--- config.mk ---
export PLATFORM = asap7
export DESIGN_NAME = hit_judge_flat
export DESIGN_NICKNAME = d
export VERILOG_FILES = /design/src/rtl/hit_judge_if.sv /design/src/rtl/hit_judge.sv /design/src/flat_wrapper.sv
export SDC_FILE = /design/constraint.sdc
export NUM_CORES = 1
export LEC_CHECK = 0
export BUFFER_PORTS_ARGS = -buffer_cell BUFx3_ASAP7_75t_R
export CAP_MARGIN = 20
export CORE_MARGIN = 1.2
export CORE_UTILIZATION = 50
export CORNER = TC
export CTS_CLUSTER_SIZE = 14
export DETAILED_ROUTE_END_ITERATION = 8
export GPL_ROUTABILITY_DRIVEN = 1
export PLACE_DENSITY = 0.73
export SLEW_MARGIN = 5
export SYNTH_ARGS = -nofsm -noshare
export SYNTH_HDL_FRONTEND = slang
export SYNTH_SLANG_ARGS = --single-unit
--- constraint.sdc ---
# times in ps, capacitances in fF
create_clock -name OriginalClk -period 325 [get_ports OriginalClk]
set_input_delay 65 -clock OriginalClk [delete_from_list [all_inputs] [get_ports OriginalClk]]
set_output_delay 65 -clock OriginalClk [all_outputs]
set_load 2 [all_outputs]
--- src/rtl/hit_judge_if.sv ---
// Judge bus: timebase strobe, note arming and key levels going in;
// judgement code, track index and sticky overflow coming out.
interface hit_judge_if #(
  parameter int TRACKS = 6
) ();
  logic              Tick;
  logic [TRACKS-1:0] NoteArm;
  logic [TRACKS-1:0] Key;
  logic [2:0]        Msg;
  logic [2:0]        MsgTrack;
  logic              Overflow;

  // Stimulus side (game sequencer / testbench)
  modport master (
    output Tick, NoteArm, Key,
    input  Msg, MsgTrack, Overflow
  );

  // Judge side
  modport slave (
    input  Tick, NoteArm, Key,
    output Msg, MsgTrack, Overflow
  );
endinterface

--- src/rtl/hit_judge.sv ---
// Per-track timing judge: one small FSM per track rates key presses against
// the note hit window, parks results in per-track pending slots, and a
// priority serialiser emits at most one judgement code per clock.
module hit_judge #(
  parameter int TRACKS   = 6,
  parameter int FAR_WIN  = 8,
  parameter int PURE_WIN = 3,
  parameter int CNT_W    = 5
) (
  input  logic        OriginalClk,
  input  logic        Rst_n,
  hit_judge_if.slave  bus
);

  localparam logic [CNT_W-1:0] CNT_MAX  = CNT_W'(2 * FAR_WIN);
  localparam logic [CNT_W-1:0] CNT_MID  = CNT_W'(FAR_WIN);
  localparam logic [CNT_W-1:0] CNT_PURE = CNT_W'(PURE_WIN);

  localparam logic [1:0] CODE_LOST = 2'd1;
  localparam logic [1:0] CODE_FAR  = 2'd2;
  localparam logic [1:0] CODE_PURE = 2'd3;

  typedef enum logic {S_IDLE, S_ARMED} state_t;

  logic [TRACKS-1:0] r_key_prev;
  logic [TRACKS-1:0] w_press;
  logic [TRACKS-1:0] w_res_valid;
  logic [1:0]        w_res_code [TRACKS];

  logic [TRACKS-1:0] r_slot_full;
  logic [1:0]        r_slot_code [TRACKS];
  logic [TRACKS-1:0] w_drain;
  logic              w_sel_valid;
  logic [2:0]        w_sel_idx;
  logic [1:0]        w_sel_code;
  logic              w_overwrite;

  logic [2:0]        r_msg;
  logic [2:0]        r_msg_track;
  logic              r_overflow;

  assign w_press = bus.Key & ~r_key_prev;

  // Key history for rising-edge detection
  always_ff @(posedge OriginalClk) begin
    if (!Rst_n) r_key_prev <= '0;
    else        r_key_prev <= bus.Key;
  end

  genvar gi;
  generate
    for (gi = 0; gi < TRACKS; gi++) begin : g_track
      state_t           r_state, w_state_next;
      logic [CNT_W-1:0] r_cnt, w_cnt_next;
      logic [CNT_W-1:0] w_dist;
      logic             w_vld;
      logic [1:0]       w_code;

      assign w_dist = (r_cnt >= CNT_MID) ? (r_cnt - CNT_MID) : (CNT_MID - r_cnt);

      // Next-state, window counter and judgement for this track
      always_comb begin
        w_state_next = r_state;
        w_cnt_next   = r_cnt;
        w_vld        = 1'b0;
        w_code       = 2'd0;
        case (r_state)
          S_IDLE: begin
            if (bus.NoteArm[gi]) begin
              w_state_next = S_ARMED;
              w_cnt_next   = '0;
            end
          end
          S_ARMED: begin
            if (w_press[gi]) begin
              // Press beats expiry and judges the current note even if a
              // new note arrives on the same clock.
              w_vld  = 1'b1;
              w_code = (w_dist <= CNT_PURE) ? CODE_PURE : CODE_FAR;
              if (bus.NoteArm[gi]) w_cnt_next = '0;
              else                 w_state_next = S_IDLE;
            end else if (bus.NoteArm[gi]) begin
              // A new note displaces the unanswered one.
              w_vld      = 1'b1;
              w_code     = CODE_LOST;
              w_cnt_next = '0;
            end else if (r_cnt == CNT_MAX) begin
              w_vld        = 1'b1;
              w_code       = CODE_LOST;
              w_state_next = S_IDLE;
            end else if (bus.Tick) begin
              // Never exceeds CNT_MAX: the branch above ends the note there.
              w_cnt_next = r_cnt + 1'b1;
            end
          end
          default: w_state_next = S_IDLE;
        endcase
      end

      // Track state register
      always_ff @(posedge OriginalClk) begin
        if (!Rst_n) begin
          r_state <= S_IDLE;
          r_cnt   <= '0;
        end else begin
          r_state <= w_state_next;
          r_cnt   <= w_cnt_next;
        end
      end

      assign w_res_valid[gi] = w_vld;
      assign w_res_code[gi]  = w_code;

      // Pending slot: a new result always lands, even over a draining value
      always_ff @(posedge OriginalClk) begin
        if (!Rst_n) begin
          r_slot_full[gi] <= 1'b0;
          r_slot_code[gi] <= 2'd0;
        end else if (w_res_valid[gi]) begin
          r_slot_full[gi] <= 1'b1;
          r_slot_code[gi] <= w_res_code[gi];
        end else if (w_drain[gi]) begin
          r_slot_full[gi] <= 1'b0;
        end
      end
    end
  endgenerate

  // Pick the lowest-index full slot for output this clock
  always_comb begin
    w_sel_valid = 1'b0;
    w_sel_idx   = 3'd0;
    w_sel_code  = 2'd0;
    w_drain     = '0;
    for (int i = TRACKS - 1; i >= 0; i--) begin
      if (r_slot_full[i]) begin
        w_sel_valid = 1'b1;
        w_sel_idx   = 3'(i);
        w_sel_code  = r_slot_code[i];
      end
    end
    if (w_sel_valid) w_drain[w_sel_idx] = 1'b1;
  end

  // A result only counts as lost if its slot holds a value not leaving now
  assign w_overwrite = |(w_res_valid & r_slot_full & ~w_drain);

  // Registered judgement output and sticky overflow flag
  always_ff @(posedge OriginalClk) begin
    if (!Rst_n) begin
      r_msg       <= 3'd0;
      r_msg_track <= 3'd0;
      r_overflow  <= 1'b0;
    end else begin
      r_msg       <= w_sel_valid ? {1'b0, w_sel_code} : 3'd0;
      r_msg_track <= w_sel_valid ? w_sel_idx : 3'd0;
      r_overflow  <= r_overflow | w_overwrite;
    end
  end

  assign bus.Msg      = r_msg;
  assign bus.MsgTrack = r_msg_track;
  assign bus.Overflow = r_overflow;

endmodule

--- src/flat_wrapper.sv ---
// flat-port wrapper written by rule: the top's interface ports become plain ports
module hit_judge_flat 
#(
  parameter int TRACKS   = 6,
  parameter int FAR_WIN  = 8,
  parameter int PURE_WIN = 3,
  parameter int CNT_W    = 5
)
  (OriginalClk, Rst_n, bus_Tick, bus_NoteArm, bus_Key, bus_Msg, bus_MsgTrack, bus_Overflow);
  hit_judge_if #(.TRACKS(TRACKS)) bus_i ();
  input  logic OriginalClk;
  input  logic Rst_n;
  input wire logic [$bits(bus_i.Tick)-1:0] bus_Tick;
  input wire logic [$bits(bus_i.NoteArm)-1:0] bus_NoteArm;
  input wire logic [$bits(bus_i.Key)-1:0] bus_Key;
  output wire logic [$bits(bus_i.Msg)-1:0] bus_Msg;
  output wire logic [$bits(bus_i.MsgTrack)-1:0] bus_MsgTrack;
  output wire logic [$bits(bus_i.Overflow)-1:0] bus_Overflow;
  assign bus_i.Tick = bus_Tick;
  assign bus_i.NoteArm = bus_NoteArm;
  assign bus_i.Key = bus_Key;
  assign bus_Msg = bus_i.Msg;
  assign bus_MsgTrack = bus_i.MsgTrack;
  assign bus_Overflow = bus_i.Overflow;
  hit_judge #(.TRACKS(TRACKS), .FAR_WIN(FAR_WIN), .PURE_WIN(PURE_WIN), .CNT_W(CNT_W)) u_core (.OriginalClk(OriginalClk), .Rst_n(Rst_n), .bus(bus_i));
endmodule
After elaboration in Yosys (flattened, before gate mapping)
Memory sizes are Yosys's and may differ from the RTL's.
Cells that the tools add are included.
- order comparisons: 14
- bitwise operators: 18
- reductions and logical operators: 15
- $mul: 0
- multiplexer cells: 184
- equality and inequality tests: 18
- add/subtract/negate cells: 18
- divide/modulo/power cells: 0
- shift-type cells: 0
- operators with widths (kind ; count):
    $mux 5 ; 36
    $mux 1 ; 98
    $mux 2 ; 30
    $pmux 5 s2 ; 6
    $ne 4x3->1 const B ; 12
    $add 5x1->5 const B ; 6
    $eq 5x5->1 const B ; 6
    $ge 5x4->1 const B ; 6
    $le 5x2->1 const B ; 6
    $sub 4x5->5 const A ; 6
    $sub 5x4->5 const B ; 6
    $and 6x6->6 ; 3
    $mux 3 ; 6
    $reduce_and 2->1 ; 7
    $not 6->6 ; 2
    $pmux 1 s2 ; 6
    $reduce_bool 2->1 ; 6
    $or 1x1->1 ; 7
    $mux 6 ; 1
    $not 1->1 ; 6
    $reduce_or 6->1 ; 1
    $lt 3x4->1 const B ; 1
    $demux 1 s3 ; 1
    $ge 3x1->1 const B ; 1
    $logic_and 1x1->1 ; 1
- input bits: 15
- RAM bits: 12
- bits in read-only memories: 0
- bits in latches: 0
- memories: 1
- output and inout port bits: 7
- flip-flop bits (word level): 55
- word-level logic and storage cells: 291
- memories (name ; words ; bits a word ; rd ports ; clocked after Yosys merged registers in ; wr ports ; line ; source):
    u_core.r_slot_code ; 6 ; 2 ; 6 ; 0 ; 6 ; hit_judge.sv:31 ; logic [1:0] r_slot_code [TRACKS];

Depth between registers and ports, before layout
Gate-level depths: netlist of run 1.
- word-level depth: 15
- depth in mapped cells: 6
- gate-level depth less buffers: 5

Least setup slack after synthesis of run 1
No wires, ideal clock.
- path type: input-to-reg
- start: input port bus_Key[3]
- end: register u_core.g_track[3].r_cnt[3]
- setup time: 18.1 ps
- slack: 87.5 ps
- arrival time: 219.4 ps
- cell stages on the path: 5
- path buffers: 0
- required time: 306.9 ps
- path through: AO21x1 OR3x1 OR3x1 XNOR2x2 AND2x2
- longest elaborated chain between the ends: 3
- elaborated cells on any way between the ends: 6
- classes of those cells: eq/ne: 2; mux: 2; bitwise: 1; reduce/logical: 1
- RTL lines (item ; line ; source):
    from (decl) ; flat_wrapper.sv:15 ; input wire logic [$bits(bus_i.Key)-1:0] bus_Key;
    $and 6x6->6 * ; hit_judge.sv:42 ; assign w_press = bus.Key & ~r_key_prev;
    $ne 4x3->1 (no source line) / $mux 5 (equally long branches) ; -- ;
    $reduce_and 2->1 (no source line) / $pmux 5 s2 (equally long branches) ; -- ;
    to (signal assigned) ; hit_judge.sv:107 ; r_cnt <= w_cnt_next;
    to (decl) ; hit_judge.sv:54 ; logic [CNT_W-1:0] r_cnt, w_cnt_next;
Every way passes the cells marked *; elsewhere a longest branch is shown, timed or not.
A chain may end at the register's enable or synchronous reset.

Worst setup path after layout of run 1
- start: register u_core.g_track[3].r_state
- end: register u_core.g_track[3].r_cnt[3]
- longest elaborated chain between the ends: 2
- elaborated cells on any way between the ends: 5
- classes of those cells: eq/ne: 2; mux: 1; bitwise: 1; reduce/logical: 1
- RTL lines (item ; line ; source):
    from (decl) ; hit_judge.sv:53 ; state_t r_state, w_state_next;
    from (signal assigned) ; hit_judge.sv:106 ; r_state <= w_state_next;
    $ne 4x3->1 (no source line) / $not 1->1 (equally long branches) ; -- ;
    $reduce_and 2->1 (no source line) / $pmux 5 s2 (equally long branches) ; -- ;
Several ways; a longest one is shown, not always the timed one.

==> flow_summary.toml, run 1 <==
[finish]
antenna_cells = 0
drive_gt1_share_pct = 30.6
fin_area_um2 = 51.4
post-route-util_pct = 56.6
nets = 397
syn_to_final_growth_pct = 10.0

[detailed_routing]
wire_per_inst_um = 1.54
ant_nets = 0
drt_pass1_iterations = 4
dr.first_iter.drc_count = 54
viasPerCell = 6.51
vias = 2968
wl_um = 702
drc = 0

[die]
io-pin-count = 22
fp-row-count = 35
die_w_um = 12.1
die-height_um = 12.1
start_util_pct = 51.4
fp.coreArea_um2 = 90.8
die_area_um2 = 146

[logic_synthesis]
synth_ff_type = "DFFHQNx1"
synth.cell_area_um2 = 46.7
synth_top_cell_area_share_pct = 41.2
ys_ff_latch = 66
synth_fp_nets = 372
yosysTopAreaCell = "DFFHQNx1"
yosys-top-cells-area = "DFFHQNx1, AND2x2, AO21x1"
synthTopCellsByCount = "DFFHQNx1, INVx1, AND2x2"
ys_seq_area_share_pct = 41.2
synth.most_common_cell = "DFFHQNx1"
synth.distinct_cells = 29
synth_warnings = 1
syn_area_per_cell_um2 = 0.131
synth_cells = 357
async_flop_share_pct = 0

[critical_path]
critPathBufInv = 0
cp_max_fo = 4
critPathSlowestCell = "DFFHQNx1"
r2r_setup_slack_ps = 77
slowest_delay_ps = 66
cp_cell_sequence = "AO21x1 > OR3x1 > OR3x1 > XNOR2x2 > AND2x2"
end_kind = "flop"
cp_top_family = "simple AND/OR/NAND/NOR gates"
arrival_ps = 297
required_ps = 375
path_class = "flop to flop"
cp-start-kind = "flop"
cpMostUsedCell = "OR3x1"

[timing]
fmax_mhz = 4040
fin_crit_ps = 248
post-route-period-util_pct = 76.2
setup_viol = 0
setup_slack_ps = 77.3
setup_tns_ps = 0
hold_viol = 0
slew_headroom_pct = 59.3
clock_skew_ps = 5.60
rsz0062_at_grt = "no"
drv_slew = 0
worstMarginPinSlew_ps = 130

[placement]
place_ws_ps = 59.2
io_buffers = 20
dp_hpwl_um = 518
place.gp.congestion = 0.551
dpl-instance-area_um2 = 50.0

[cts]
clock_sinks = 66
htreeDepth = 3
hold_buffers = 0
cts_buffers = 9
clk_pin_slew_worst_paths_ps = 34
clk_latency_ps = 62
cts_buffer_depth = 2
post-cts-setup-buffers = 0
root_buffer = "BUFx2"
cts_tree = "done"
cts_resized = 0

[hold_path]
holdCritPathClass = "input pin to flop"

[global_route]
grt_max_degree = 30
grt_overflow = 0
grt_pass1_vias = 2858
grt_pass1_wl_um = 1220
track_usage_pct = 6.23

[pwr]
ir_worst_vdd_v = 0.00269
powerDensity_nw_per_um2 = 8920
leakagePower_nw = 46.1

[outcome]
outcome = "finished, final reports clean"

[run]
maxCapViolCount = 0
metrics by stage:
stage,hold slack (ps),power (W),instances
after floorplan,55.6,0.000309,357
after global placement,58.9,0.000320,441
after detailed placement,58.2,0.000321,441
after CTS,17.1,0.000461,456
after global routing,13.2,0.000472,456
final,20.4,0.000459,456
final timing paths:
check,start,endpoint,cells after the start
worst max register to register,u_core.g_track[3].r_state,u_core.g_track[3].r_cnt[3],5
worst min-delay path,bus_Key[1],u_core.r_key_prev[1],2
worst min register to register,u_core.r_slot_code[4][0],u_core.r_slot_code[4][0],1
worst max-delay path,u_core.g_track[3].r_state,u_core.g_track[3].r_cnt[3],5
cells in the final DEF, fill, tap and decap left out, types with 10 or more instances in the layout:
master and count:
OAI21x1 14, OA211x2 10, AND3x1 19, NOR2x1 20, OR3x1 24, OA21x2 19, BUFx2 11, NAND2x1 16
AO21x1 25, INVx1 44, BUFx3 23, AOI21x1 11, AND2x2 35, DFFHQNx1 66
power breakdown:
group          leakage, nW  internal [W]  switching [W]
clock                 1.58     0.0000661      0.0000825
sequential            14.7      0.000249     0.00000753
combinational         29.8     0.0000266      0.0000270
logic make-up after synthesis:
kind of cell    after synthesis  synth area share [%]
simple gates                125                  24.2
flops                        66                  41.2
other cells                   1                0.0936
compound gates               97                  23.5
xor+xnor                     15                  5.24
buf+inv                      53                  5.77
worst register-to-register path, stage delays in order (launching register included):
cell,delay [ps]
DFFHQNx1,66
AO21x1,35
OR3x1,40
OR3x1,43
XNOR2x2,34
AND2x2,19
cell type report:
| type | count | area, um^2 |
|---|---|---|
| fill | 464 | 39.4 |
| multi-input combinational | 237 | 24.7 |
| sequential | 66 | 19.2 |
| tap | 70 | 2.04 |
| timing repair buffer | 23 | 2.01 |
| inverter | 44 | 1.92 |
| clock buffer | 14 | 1.33 |
| clock inverter | 1 | 0.0729 |
| tie | 1 | 0.0437 |
state kept, by name (all words and copies together), names as in the netlist:
signal	count
u_core.bus.Overflow	1
u_core.r_key_prev	6
u_core.bus.MsgTrack	3
u_core.g_track.r_cnt	30
u_core.bus.Msg	2
u_core.r_slot_full	6
u_core.g_track.r_state	6
u_core.r_slot_code	12
per-layer routing:
| layer | global-route usage (%) | vias to the layer above | wire length [um] |
|---|---|---|---|
| M1 | - | 1259 | - |
| M2 | 15.3 | 1584 | 317 |
| M3 | 11.1 | 108 | 313 |
| M4 | 1.78 | 17 | 49 |
| M5 | 2.40 | 0 | 22 |
| M6 | 0 | 0 | 0 |
| M7 | 0 | - | 0 |
Note: power is estimated with default switching activity, not from simulation.
==> inputs of run 2 (changes only) <==
--- a/config.mk
+++ b/config.mk
@@ -13,7 +13,7 @@
 export CTS_CLUSTER_SIZE = 14
 export DETAILED_ROUTE_END_ITERATION = 8
 export GPL_ROUTABILITY_DRIVEN = 1
-export PLACE_DENSITY = 0.73
+export PLACE_DENSITY = 0.75
 export SLEW_MARGIN = 5
 export SYNTH_ARGS = -nofsm -noshare
 export SYNTH_HDL_FRONTEND = slang
==> constraint.sdc (replaced) <==
# times in ps, capacitances in fF
create_clock -name OriginalClk -period 220 [get_ports OriginalClk]
set_input_delay 44 -clock OriginalClk [delete_from_list [all_inputs] [get_ports OriginalClk]]
set_output_delay 44 -clock OriginalClk [all_outputs]
set_load 2 [all_outputs]
==> flow_summary.toml, run 2 (synthesis results as in run 1) <==
[global_route]
grt_overflow = 0
track_usage_pct = 6.80
grt_pass1_vias = 3217
grt_pass1_wl_um = 1350
grt_max_degree = 30

[placement]
place.gp.congestion = 0.550
dpl-instance-area_um2 = 55.6
place_ws_ps = -6.93
dpl.cell_count = 504
io_buffers = 20
dp_hpwl_um = 601

[timing]
fmax_mhz = 4330
post-route-period-util_pct = 105
setup_slack_ps = -10.8
fin_crit_ps = 231
setup_viol = 4
hold_viol = 0
drv_slew = 0
rsz0062_at_grt = "yes"
setup_tns_ps = -18.7
worstMarginPinSlew_ps = 57.7
slew_headroom_pct = 82.0
clock_skew_ps = 6.65

[detailed_routing]
wire_per_inst_um = 1.45
dr.first_iter.drc_count = 60
ant_nets = 0
vias = 3323
viasPerCell = 6.18
wl_um = 780
drt_pass1_iterations = 3
drc = 0

[finish]
multi_input_area_um2 = 24.8
fillers = 463
nets = 480
fin_area_um2 = 59.1
register_area_um2 = 19.2
top_regs = "u_core.g_track.r_cnt (30), u_core.r_slot_code (12)"
layout_commonest_cell = "BUFx3"
top_register = "u_core.g_track.r_cnt"
largest_reg_flops = 30
antenna_cells = 0
drive_gt1_share_pct = 43.6
final_cell_mix = "BUFx3, DFFHQNx1, INVx1"
syn_to_final_growth_pct = 26.6
layout.cells.non_filler = 538

[pwr]
leakagePower_nw = 60.8
powerDensity_nw_per_um2 = 12300
ir_worst_vdd_v = 0.00484

[critical_path]
end_kind = "flop"
cp_cell_sequence = "AO21x1 > OR3x1 > OR3x2 > OAI21x1 > AND3x2"
cp_top_family = "simple AND/OR/NAND/NOR gates"
critPathSlowestCell = "DFFHQNx1"
critPathBufInv = 0
path_class = "flop to flop"
arrival_ps = 279
r2r_setup_slack_ps = -11
cp_max_fo = 4
slowest_delay_ps = 65
required_ps = 268
cp-start-kind = "flop"

[cts]
clk_pin_slew_worst_paths_ps = 34
cts_tree = "done"
root_buffer = "BUFx2"
htreeDepth = 3
cts_buffer_depth = 2
cts_buffers = 9
clk_latency_ps = 62
clock_sinks = 66

[outcome]
outcome = "finished with violations"
failed_checks = "negative setup slack"

[die]
die_w_um = 12.1
fp.coreArea_um2 = 90.8
fp-row-count = 35
start_util_pct = 51.4
die_area_um2 = 146
io-pin-count = 22
die-height_um = 12.1

[run]
maxCapViolCount = 0

[hold_path]
holdCritPathClass = "input pin to flop"
[run 2: changes by cell type in the layout (fill, tap and decap cells not counted), sizes merged]
cell | previous run | this run
INV | 45 | 44
BUF | 37 | 120
[run 2: worst min-delay path: cells and delay by family]
| family | cells | cell delay, ps |
|---|---|---|
| buffers and inverters | 2 | 32 |
| and+or+nand+nor | 1 | 19 |
[run 2: worst paths after layout]
path | from | to | depth (start not counted)
hold reg to reg | u_core.r_slot_code[5][0] | u_core.r_slot_code[5][0] | 1
setup reg to reg | u_core.r_key_prev[2] | u_core.g_track[2].r_cnt[4] | 5
hold / removal | bus_Key[2] | u_core.r_key_prev[2] | 3
setup / recovery | u_core.r_key_prev[2] | u_core.g_track[2].r_cnt[4] | 5
[run 2: what timing repair did]
action / 4_1_cts / 5_1_grt
hold buffers: 3 / 1
gates resized for setup: 0 / 6
endpoints found under the hold margin: 3 / 1
pin swaps: 9 / 17
setup buffers: 7 / 10
endpoints found under the setup margin: 8 / 14
[run 2: cell type report]
| class | instances | share of cell area, % |
|---|---|---|
| Clock buffer | 14 | 2.79 |
| Inverter | 44 | 3.28 |
| Multi-Input combinational cell | 237 | 42.0 |
| Tap cell | 70 | 3.45 |
| Sequential cell | 66 | 32.6 |
| Tie cell | 1 | 0.0740 |
| Timing Repair Buffer | 106 | 15.9 |
[run 2: power breakdown]
part           switching (W)  internal (W)  total [W]
logic              0.0000478     0.0000565   0.000104
clock network       0.000120      0.000129   0.000250
registers         0.00000814      0.000368   0.000376
total               0.000176      0.000553   0.000730
[run 2: metrics by stage]
stage               total power [W]  util, %  hold WS, ps
floorplan                  0.000456        -         50.2
global placement           0.000488     61.2         58.5
detailed placement         0.000489     61.2         58.8
CTS                        0.000729     64.0         3.72
global route               0.000751     65.1         9.86
finish                     0.000730     65.1         13.4
[run 2: metal layers]
metal | global-route usage (%) | wire length (um) | vias to the layer above
M1 | - | - | 1424
M7 | 0 | 0 | -
M4 | 2.03 | 40 | 18
M3 | 13.8 | 392 | 91
M2 | 15.4 | 327 | 1790
M6 | 0 | 0 | 0
M5 | 1.81 | 19 | 0
==> inputs of run 3 (changes only) <==
--- a/config.mk
+++ b/config.mk
@@ -14,6 +14,8 @@
 export DETAILED_ROUTE_END_ITERATION = 8
 export GPL_ROUTABILITY_DRIVEN = 1
 export PLACE_DENSITY = 0.75
+export SETUP_SLACK_MARGIN = 2.0
+export SKIP_CTS_REPAIR_TIMING = 1
 export SLEW_MARGIN = 5
 export SYNTH_ARGS = -nofsm -noshare
 export SYNTH_HDL_FRONTEND = slang
==> flow_summary.toml, run 3 (synthesis results as in run 1) <==
[cts]
clk_latency_ps = 63
clk_pin_slew_worst_paths_ps = 31
htreeDepth = 3
cts_tree = "done"
clock_sinks = 66
cts_buffers = 9
cts_buffer_depth = 2
root_buffer = "BUFx2"

[global_route]
grt_max_degree = 30
grt_pass1_wl_um = 1310
track_usage_pct = 6.66
grt_pass1_vias = 3091
grt_overflow = 0

[finish]
post-route-util_pct = 64.5
final_cell_mix = "BUFx3, DFFHQNx1, INVx1"
top_register = "u_core.g_track.r_cnt"
layout_commonest_cell = "BUFx3"
antenna_cells = 0
largest_reg_flops = 30
top_regs = "u_core.g_track.r_cnt (30), u_core.r_slot_code (12)"
fillers = 491
nets = 474
drive_gt1_share_pct = 42.8
syn_to_final_growth_pct = 25.5

[die]
start_util_pct = 51.4
fp.coreArea_um2 = 90.8
io-pin-count = 22
fp-row-count = 35
die-height_um = 12.1
die_area_um2 = 146
die_w_um = 12.1

[timing]
worstMarginPinSlew_ps = 60.0
rsz0062_at_grt = "yes"
fmax_mhz = 4400
setup_viol = 5
fin_crit_ps = 227
slew_headroom_pct = 81.2
hold_viol = 0
drv_slew = 0
clock_skew_ps = 5.57
setup_slack_ps = -7.40
post-route-period-util_pct = 103

[detailed_routing]
drc = 0
viasPerCell = 6.15
wl_um = 772
dr.first_iter.drc_count = 48
vias = 3277
wire_per_inst_um = 1.45
drt_pass1_iterations = 5
ant_nets = 0

[critical_path]
arrival_ps = 279
cp_max_fo = 4
cp-start-kind = "flop"
end_kind = "flop"
startpoint = "u_core.r_key_prev[4]"
path_class = "flop to flop"
critPathSlowestCell = "DFFHQNx1"
r2r_start = "u_core.r_key_prev[4]"
slowest_delay_ps = 61
required_ps = 271
r2r_setup_slack_ps = -7
cpMostUsedCell = "OR3x1"
cp_cell_sequence = "AO21x1 > OR3x1 > OR3x1 > XNOR2x2 > AND2x2"

[pwr]
pwr-share-seq_pct = 51.6
ir_worst_vdd_v = 0.00459
leakagePower_nw = 59.8
sw_frac_of_total_pct = 24.2
internal_power_w = 0.000552
p_sw_w = 0.000177
powerDensity_nw_per_um2 = 12400
p_comb_share_pct = 14.0
pwr-share-clk_pct = 34.4

[placement]
io_buffers = 20
place.gp.congestion = 0.555
place_ws_ps = -8.45
dp_hpwl_um = 593

[outcome]
outcome = "finished with violations"
failed_checks = "negative setup slack"

[run]
maxCapViolCount = 0

[hold_path]
worstHoldStart = "bus_NoteArm[2]"
holdCritPathClass = "input pin to flop"
[run 3: metal layers]
metal	GRT usage (%)	wire length, um	part of all wire, %
M7	0	0	0
M6	0	0	0
M4	2.08	52	6.7
M2	15.7	318	41
M5	2.06	23	3.0
M3	12.8	377	49
[run 3: area by class of cell]
cell class	instances	area [um^2]	area share, %
multi-input combinational	237	24.8	42.3
sequential	66	19.2	32.8
timing repair buffer	100	8.88	15.1
tap	70	2.04	3.48
inverter	44	1.94	3.31
clock buffer	15	1.68	2.86
tie	1	0.0437	0.0746
[run 3: worst max-delay path, delay by kind of cell, from the launching register on]
family / cells / cell delay [ps]
flip-flops: 1 / 61
AND/OR/NAND/NOR: 3 / 94
XOR/XNOR: 1 / 33
AO/OA/AOI/OAI: 1 / 28
[run 3: path summary, 6_finish.rpt]
| path | endpoint | cells after the start |
|---|---|---|
| setup / recovery | u_core.g_track[4].r_cnt[3] | 5 |
| hold / removal | u_core.g_track[2].r_state | 2 |
| setup reg to reg | u_core.g_track[4].r_cnt[3] | 5 |
| hold reg to reg | u_core.r_slot_code[5][0] | 1 |
[run 3: power groups by stage]
stage               Combinational, W  Clock, W  Sequential (W)
finish                      0.000102  0.000251        0.000376
global route                0.000107  0.000265        0.000377
CTS                        0.0000983  0.000254        0.000376
detailed placement         0.0000980         0        0.000392
global placement           0.0000971         0        0.000392
floorplan                  0.0000648         0        0.000392
[run 3: through the flow]
stage	power, W	setup TNS [ps]	instance area [um^2]	std cells	hold WS (ps)
6_report	0.000729	-16.4	58.6	533	5.50
5_1_grt	0.000749	-72.0	58.6	533	1.74
4_1_cts	0.000728	-23.7	57.3	519	-3.73
3_5_place_dp	0.000490	-34.5	55.6	504	59.6
3_3_place_gp	0.000489	-16.1	55.6	504	59.0
2_1_floorplan	0.000456	-77.0	46.8	357	50.2
